### src/rtl/cube_pkg.sv
// Shared constants, state type and select-decoding helpers for the cube pin-bus receiver.
package cube_pkg;
   localparam int CUBE_DIM   = 8;
   localparam int LAYER_BITS = 64;
   localparam int CELL_COUNT = 512;
   localparam int PIN_WIDTH  = 15;
   localparam int SEL_LSB    = 0;
   localparam int SEL_MSB    = 7;
   localparam int PIN_SER    = 8;
   localparam int PIN_SCLK   = 9;
   localparam int PIN_LATCH  = 10;
   localparam int PIN_OE_N   = 11;
   localparam int CNT_W      = 7;
   localparam logic [CNT_W-1:0] CNT_FULL = 7'd64;
   localparam logic [CNT_W-1:0] CNT_SAT  = 7'd65;

   typedef enum logic [1:0] {
      ST_IDLE   = 2'd0,
      ST_SHIFT  = 2'd1,
      ST_COMMIT = 2'd2
   } rx_state_t;

   function automatic logic is_onehot(input logic [CUBE_DIM-1:0] sel);
      return (sel != 8'd0) && ((sel & (sel - 8'd1)) == 8'd0);
   endfunction

   function automatic logic [2:0] onehot_index(input logic [CUBE_DIM-1:0] sel);
      logic [2:0] idx;
      idx = 3'd0;
      for (int i = 0; i < CUBE_DIM; i++) begin
         if (sel[i]) idx = 3'(i);
      end
      return idx;
   endfunction
endpackage

### src/rtl/pin_sync_edge.sv
// Two-flop synchronizer with rising-edge detect; edges stay masked until the
// history flop holds a real pin sample, so a pin already high at reset release is not an edge.
module pin_sync_edge (
   input  logic i_clk,
   input  logic i_reset,
   input  logic i_pin,
   output logic o_rise
);
   logic       r_s1;
   logic       r_s2;
   logic       r_prev;
   logic [2:0] r_arm;

   always_ff @(posedge i_clk) begin
      if (i_reset) begin
         r_s1   <= 1'b0;
         r_s2   <= 1'b0;
         r_prev <= 1'b0;
         r_arm  <= 3'b000;
      end else begin
         r_s1   <= i_pin;
         r_s2   <= r_s1;
         r_prev <= r_s2;
         r_arm  <= {r_arm[1:0], 1'b1};
      end
   end

   assign o_rise = r_s2 & ~r_prev & r_arm[2];
endmodule

### src/rtl/cube_frame_receiver.sv
// Cube pin-bus receiver: shifts serial layer data, validates latches and publishes
// a double-buffered frame once all layers of the frame have been captured.
module cube_frame_receiver #(
   parameter int LAYER_BITS = cube_pkg::LAYER_BITS,
   parameter int NUM_LAYERS = cube_pkg::CUBE_DIM
) (
   input  logic                             Clk,
   input  logic                             Reset,
   input  logic [cube_pkg::PIN_WIDTH-1:0]   Pins,
   output logic [LAYER_BITS*NUM_LAYERS-1:0] Cells,
   output logic                             FrameValid,
   output logic                             FrameErr,
   output logic [NUM_LAYERS-1:0]            LayerMask
);
   import cube_pkg::*;

   logic [NUM_LAYERS:0]            r_dat_s1;
   logic [NUM_LAYERS:0]            r_dat_s2;
   logic [LAYER_BITS-1:0]          r_shift;
   logic [CNT_W-1:0]               r_cnt;
   logic [NUM_LAYERS-1:0]          r_mask;
   logic [LAYER_BITS*NUM_LAYERS-1:0] r_buf;
   logic [LAYER_BITS*NUM_LAYERS-1:0] r_cells;
   logic                           r_valid;
   logic                           r_err;
   rx_state_t                      r_state;

   logic                  w_sclk_rise;
   logic                  w_latch_rise;
   logic                  w_unused_pins;
   logic [NUM_LAYERS-1:0] w_sel;
   logic                  w_ser;
   logic [LAYER_BITS-1:0] w_shift_next;
   logic [CNT_W-1:0]      w_cnt_next;
   logic                  w_capture;
   logic [2:0]            w_idx;
   logic [NUM_LAYERS-1:0] w_mask_next;

   pin_sync_edge u_sclk  (.i_clk(Clk), .i_reset(Reset), .i_pin(Pins[PIN_SCLK]),  .o_rise(w_sclk_rise));
   pin_sync_edge u_latch (.i_clk(Clk), .i_reset(Reset), .i_pin(Pins[PIN_LATCH]), .o_rise(w_latch_rise));

   assign w_unused_pins = ^Pins[PIN_WIDTH-1:PIN_OE_N];

   // The latch decision sees the post-shift data and count when both strobes coincide
   always_comb begin
      w_sel        = r_dat_s2[NUM_LAYERS-1:0];
      w_ser        = r_dat_s2[NUM_LAYERS];
      w_shift_next = r_shift;
      w_cnt_next   = r_cnt;
      if (w_sclk_rise) begin
         w_shift_next = {r_shift[LAYER_BITS-2:0], w_ser};
         w_cnt_next   = (r_cnt >= CNT_SAT) ? CNT_SAT : (r_cnt + 7'd1);
      end else begin
         w_shift_next = r_shift;
         w_cnt_next   = r_cnt;
      end
      w_capture   = w_latch_rise && (w_cnt_next == CNT_FULL) && is_onehot(w_sel);
      w_idx       = onehot_index(w_sel);
      w_mask_next = (r_state == ST_COMMIT) ? '0 : r_mask;
      if (w_capture) begin
         w_mask_next = w_mask_next | w_sel;
      end else begin
         w_mask_next = w_mask_next;
      end
   end

   always_ff @(posedge Clk) begin
      if (Reset) begin
         r_dat_s1 <= '0;
         r_dat_s2 <= '0;
         r_shift  <= '0;
         r_cnt    <= '0;
         r_mask   <= '0;
         r_buf    <= '0;
         r_cells  <= '0;
         r_valid  <= 1'b0;
         r_err    <= 1'b0;
         r_state  <= ST_IDLE;
      end else begin
         r_dat_s1 <= {Pins[PIN_SER], Pins[SEL_MSB:SEL_LSB]};
         r_dat_s2 <= r_dat_s1;
         r_shift  <= w_shift_next;
         r_cnt    <= w_latch_rise ? 7'd0 : w_cnt_next;
         r_mask   <= w_mask_next;
         r_err    <= w_latch_rise && !w_capture;
         r_valid  <= (r_state == ST_COMMIT);
         if (r_state == ST_COMMIT) begin
            r_cells <= r_buf;
         end
         if (w_capture) begin
            r_buf[32'(w_idx)*LAYER_BITS +: LAYER_BITS] <= w_shift_next;
         end
         // COMMIT lasts exactly the one cycle in which the mask reads all-ones
         case (r_state)
            ST_IDLE, ST_SHIFT, ST_COMMIT: begin
               if (w_latch_rise) begin
                  r_state <= (w_mask_next == '1) ? ST_COMMIT : ST_IDLE;
               end else if (w_sclk_rise) begin
                  r_state <= ST_SHIFT;
               end else if (r_state == ST_COMMIT) begin
                  r_state <= (r_cnt != 7'd0) ? ST_SHIFT : ST_IDLE;
               end
            end
            default: r_state <= ST_IDLE;
         endcase
      end
   end

   assign Cells      = r_cells;
   assign FrameValid = r_valid;
   assign FrameErr   = r_err;
   assign LayerMask  = r_mask;
endmodule

### config.mk
export PLATFORM = ihp-sg13g2
export DESIGN_NAME = cube_frame_receiver
export DESIGN_NICKNAME = d
export VERILOG_FILES = /design/src/rtl/cube_pkg.sv /design/src/rtl/pin_sync_edge.sv /design/src/rtl/cube_frame_receiver.sv
export SDC_FILE = /design/constraint.sdc
export NUM_CORES = 2
export LEC_CHECK = 0
export BUFFER_PORTS_ARGS = -buffer_cell sg13g2_buf_1
export CORE_MARGIN = 20
export CORE_UTILIZATION = 60
export DETAILED_ROUTE_END_ITERATION = 6
export GPL_TIMING_DRIVEN = 0
export PLACE_DENSITY = 0.83
export RECOVER_POWER = 50
export SYNTH_ARGS = -nofsm -noshare
export SYNTH_HDL_FRONTEND = slang
export SYNTH_SLANG_ARGS = --single-unit
### constraint.sdc
create_clock -name Clk -period 5.29 [get_ports Clk]
set_clock_uncertainty 0.15 [all_clocks]
set_input_delay 0.529 -clock Clk [delete_from_list [all_inputs] [get_ports Clk]]
set_output_delay 0.529 -clock Clk [all_outputs]
set_load 0.05 [all_outputs]
# After elaboration in Yosys (flattened, before gate mapping)
# Index checks and enable logic that the tools add are counted.
# totals
elab_cells,72
output_inout_bits,522
ff_bits,1137
# op_classes
addsub,3
order_cmp,1
eq_ne,4
shift,2
reduce_logical,13
muxes,20
bitwise_logic,9
# op_table
op,n
bitwise mux 512 bit,1
"variable shift 64 x 34 -> 512 bit, first input constant",1
variable part select 64 x 34 -> 512 bit,1
two-way mux 64 bit,1
negator 9 -> 34 bit,1
two-way mux 3 bit,6
two-way mux 8 bit,2
two-way mux 7 bit,2
AND 8 bit,1
"== test 8 bit, second input constant",1
zero test 8 bit,1
two-way mux 2 bit,4
bitwise OR 8 bit,1
nonzero test 8 bit,1
"subtractor 8 x 1 -> 8 bit, second input constant",1
"adder 7 x 1 -> 7 bit, second input constant",1
"== test 7 bit, second input constant",1
">= comparator 7 bit, second input constant",1
nonzero test 7 bit,1
AND 1 bit,4
logical AND 1 bit,4
two-way mux 1 bit,4
OR reduction 2 bit,2
inverter 1 bit,3
other kinds (6),6

# Depth between registers and ports, before layout
# depth
ltp_word,11
ltp_mapped,12
mapped_depth_nobuf,7

# Cells and area by module
# A second synthesis with hierarchy kept.
# hier_totals
hier_cells,5019
area_unflattened_um2,89127.8
# by_module_without_submodules
module,cells_each,seq_area_each_um2,instances,area_each_um2
cube_frame_receiver,4989,55112.4,1,88373.0
pin_sync_edge,15,293.9,2,377.4

# Least setup slack after synthesis
# OpenSTA, ideal clock, no wires.
# synth_path
path_kind,flip-flop to flip-flop
start,register u_sclk.r_arm[2]
end,register r_state[1]
path_stages_with_launch,12
setup_time_ps,120
required_ps,5020
setup_slack_ps,3622
period_less_slack_ps,1668
n_path_buf,4
arrival_time_ps,1399
path_cell_list,dfrbpq_1 > nand3b_1 > buf_4 > mux2_1 > and2_1 > and4_1 > buf_4 > nand3_1 > buf_4 > buf_8 > a221oi_1 > and4_1
# synth_via
elab_chain_len,9
elab_cells_between_ends,11
# synth_lines
element,line_no,text
"start, declared",pin_sync_edge.sv:12,logic [2:0] r_arm;
"start signal, assigned",pin_sync_edge.sv:24,"r_arm <= {r_arm[1:0], 1'b1};"
AND 1 bit *,pin_sync_edge.sv:28,assign o_rise = r_s2 & ~r_prev & r_arm[2];
two-way mux 7 bit,cube_frame_receiver.sv:50,if (w_sclk_rise) begin
== test 7 bit,cube_frame_receiver.sv:57,w_capture = w_latch_rise && (w_cnt_next == CNT_FULL) && is_onehot(w_sel);
logical AND 1 bit (2 in a row),cube_frame_receiver.sv:57,
two-way mux 8 bit,cube_frame_receiver.sv:60,if (w_capture) begin
== test 8 bit,cube_frame_receiver.sv:97,r_state <= (w_mask_next == '1) ? ST_COMMIT : ST_IDLE;
two-way mux 2 bit,cube_frame_receiver.sv:97,
two-way mux 2 bit,cube_frame_receiver.sv:96,if (w_latch_rise) begin
"end signal, assigned",cube_frame_receiver.sv:97,
"end signal, assigned",cube_frame_receiver.sv:101,r_state <= (r_cnt != 7'd0) ? ST_SHIFT : ST_IDLE;
"end, declared",cube_frame_receiver.sv:26,rx_state_t r_state;
# Every way passes the cells marked *; elsewhere a longest branch is shown, timed or not.
# A chain may end at the register's enable or synchronous reset.

# Worst setup path after layout
# layout_path
start,register u_sclk.r_prev
end,register r_buf[472]
# layout_via
elab_chain_len,7
elab_cells_between_ends,10
# layout_lines
element,line_no,text
"start, declared",pin_sync_edge.sv:11,logic r_prev;
"start signal, assigned",pin_sync_edge.sv:23,r_prev <= r_s2;
inverter 1 bit *,pin_sync_edge.sv:28,
AND 1 bit * (2 in a row),pin_sync_edge.sv:28,
"parallel branches: the longest is 4 deep, another holds variable part select 64 x 34 -> 512 bit",-,
"end signal, assigned by index",cube_frame_receiver.sv:91,r_buf[32'(w_idx)*LAYER_BITS +: LAYER_BITS] <= w_shift_next;
"end, declared",cube_frame_receiver.sv:22,logic [LAYER_BITS*NUM_LAYERS-1:0] r_buf;
# Mark *: on every way between the ends.

==> metrics.txt <==
initial antenna violation count 1; Hold Path Depth 1; RD Place Congestion 0.538; final hold violations 0; FP Rows 101; Min-Delay Endpoint u_sclk.r_arm[2]; failing checks fanout limit; die outline height 425 um; CTS tree done; Sum Neg Setup Slack 0 ps; n_diodes 0; power density cells 180 nW/um^2; area occupied by multi-input gates 27,700 sq um; Synthesis Warnings 1; tap cells 0; Buf+Inv Stages, Crit Path 9; share of cells above drive strength 1 4.46%; worst stage delay on the critical path 490 ps; Vias/cell 5.92; total CTS buffers 191; Ports 539; hpwl dp 190 mm; vias in the first global route 41,900; Root Driver buf_16; fmax 0.294 GHz; Finished Layout Cells 7,361; Worst Path Max Fanout 8; Synth Register Bits 1,134; final setup vio count 0; CP delay by family, top buffers and inverters; largest net degree at the start of global routing 17; Cell Area, Placed 104,000 sq um; cell repeated most along the worst path buf_1; Max-cap violations 0; Final Cycle Share 64.4%; PostCTS Resize Cnt 0; CP arrival 3530 ps; DIE WIDTH 425 um; GRT Overall Usage 17.1%; dpl cells 7,155; gr ovfl total 0; Leak 2810 nW; Critical Path RT 5420 ps; worst-case clock buffer depth 4; final net count 7,365; reg2reg end r_buf[472]; worst-margin pin slew 630 ps; worst setup slack after layout 1880 ps; min-delay src u_sclk.r_arm[1]; fill count 6,088; register area share after synthesis 62.5%; Initial Util 60.5%; Hold WC Path Type register to register; post-CTS setup buffer count 0; core box area 147,000 sq um; minimum clock period 3410 ps; Slew Viols, Final 0; Synth area leader dfrbpq_1; Slowest-stage cell, CP buf_1; Post-Route WL 245 mm; Post-Syn Area 88,800 sq um; CTS Sinks 1,134; Routed Antenna Nets 0; crit end category register; reg2reg path depth 16; Clk pin slew, worst setup/hold paths 30 ps; Setup Crit Path Kind register to register; Post-Place Setup Slack 2330 ps; initial DRC count 3,220; max-fanout violation count 1; I/O Buffers 533; TritonRoute pass-1 iters 5; outcome complete, but fails checks; dominant cells by area after synthesis dfrbpq_1, nand2_1, a21oi_1; global-route wire length before repair 348 mm; die area 180,000 sq um; Layout area overhead 26.9%; Worst R2R Start u_sclk.r_prev; post-synth top area share 62.5%; routed len/inst 33.3 um; reg2reg setup slack 1880 ps; CTS HTree Levels 5; Finished Core Util 76.8%; unrepaired setup endpoints after global routing false; Gate Count Post-Synth 5,105; Slew HR 74.9%; Setup crit start kind register; crit-path cells nand3b_1 > buf_1 > buf_1 > mux2_1 > and2_1 > and4_1 > buf_1 > buf_1 > buf_1 > and3_1 > buf_1 > buf_1 > buf_8 > buf_1 > nand2_1 > a21oi_1; design area 113,000 sq um; CTS Hold Bufs 0; DRC viols 0; Avg Synthesized Cell Area 17.4 sq um; routed via count 43,600; Clk Latency, worst-skew pair 410 ps; synth unique cells 28; register area 55,600 sq um; Max VDD drop 0.0151 V
-- logic make-up after synthesis --
kind of cell,Yosys count,synth area share (%)
AND/OR/NAND/NOR,2234,18.8
flip-flops,1134,62.5
AO/OA/AOI/OAI,1072,11.2
buffers and inverters,604,6.28
multiplexers,56,1.14
XOR/XNOR,4,0.0654
other,1,0.00817
-- state kept, by name (all words and copies together) (netlist names), 2 cells and up --
name and count:
LayerMask 8, r_buf 512, r_dat_s1 9, Cells 512, u_sclk.r_arm 3, r_state 2
r_shift 64, r_dat_s2 9, r_cnt 7
-- through the flow --
step	total power, mW	hold WS [ps]
2_1_floorplan	11.9	96.4
3_3_place_gp	12.0	99.1
3_5_place_dp	12.0	99.7
4_1_cts	20.2	53.6
5_1_grt	20.6	48.1
6_report	20.3	105
-- metal layers --
layer / vias up / share of wire [%] / routed length (um) / track usage, %
Metal1: 20800 / - / - / -
Metal2: 20600 / 47 / 116000 / 40.5
Metal4: 55 / 7.3 / 17900 / 1.53
Metal3: 2075 / 45 / 110000 / 27.6
Metal5: - / 0.49 / 1200 / 0.178
-- where the power goes --
part | switching (mW) | internal (mW)
sequential | 0.00169 | 11.6
combinational | 0.273 | 0.0526
clock | 2.73 | 5.64
-- area by class of cell --
class | count | share of cell area, %
clock inverters | 1 | 0.00644
inverters | 127 | 0.613
repair buffers | 917 | 5.90
multi-input cells | 3366 | 24.6
plain buffers | 477 | 4.09
flip-flops and latches | 1134 | 49.3
clock buffers | 205 | 8.25
tie cells | 1134 | 7.30
-- cell usage in the layout, fill, tap and decap left out, types with 4 or more instances in the layout --
| master | synthesis | routed |
|---|---|---|
| a22oi_1 | 66 | 66 |
| dfrbpq_1 | 1134 | 1134 |
| nand3b_1 | 6 | 6 |
| nor2b_1 | 30 | 30 |
| buf_4 | 53 | 46 |
| and2_1 | 21 | 21 |
| a221oi_1 | 6 | 6 |
| o21ai_1 | 4 | 4 |
| nor3_1 | 4 | 4 |
| mux2_1 | 56 | 56 |
| nor2_1 | 144 | 144 |
| buf_8 | 58 | 45 |
| tiehi | 1 | 1134 |
| buf_1 | 314 | 1269 |
| buf_16 | 0 | 205 |
| a21oi_1 | 983 | 983 |
| buf_2 | 52 | 31 |
| and3_1 | 8 | 8 |
| a21o_1 | 13 | 13 |
| nand3_1 | 141 | 141 |
| inv_1 | 127 | 127 |
| nand2_1 | 1867 | 1867 |
-- how the worst max path moves through the flow --
stage | startpoint | end | depth (start not counted)
floorplan | u_sclk.r_arm[2] | r_state[1] | 11
global placement | Reset | r_shift[26] | 5
detailed placement | u_sclk.r_arm[2] | r_buf[129] | 16
CTS | u_sclk.r_s2 | r_buf[129] | 16
global route | u_sclk.r_prev | r_buf[472] | 16
finish | u_sclk.r_prev | r_buf[472] | 16
-- worst register-to-register path, stage by stage (launching register included) --
cell and delay, ps:
dfrbpq_1 180, nand3b_1 70, buf_1 180, buf_1 280, mux2_1 200, and2_1 100
and4_1 150, buf_1 150, buf_1 130, buf_1 180, and3_1 170, buf_1 230
buf_1 490, buf_8 200, buf_1 170, nand2_1 120, a21oi_1 120
-- cell usage after synthesis --
cell type and n:
and2_1 21, o21ai_1 4, inv_1 127, xnor2_1 2
and3_1 8, a22oi_1 66, nor2_1 144, a21o_1 13
buf_1 314, buf_8 58, nor2b_1 30, nor4_1 2
a21oi_1 983, nand3_1 141, tiehi 1, nand2_1 1867
nor3_1 4, nand2b_1 3, buf_2 52, and4_1 3
nand3b_1 6, mux2_1 56, buf_4 53, dfrbpq_1 1134
nand4_1 3, xor2_1 2, or2_1 2, a221oi_1 6
(Power assumes the default switching activity.)
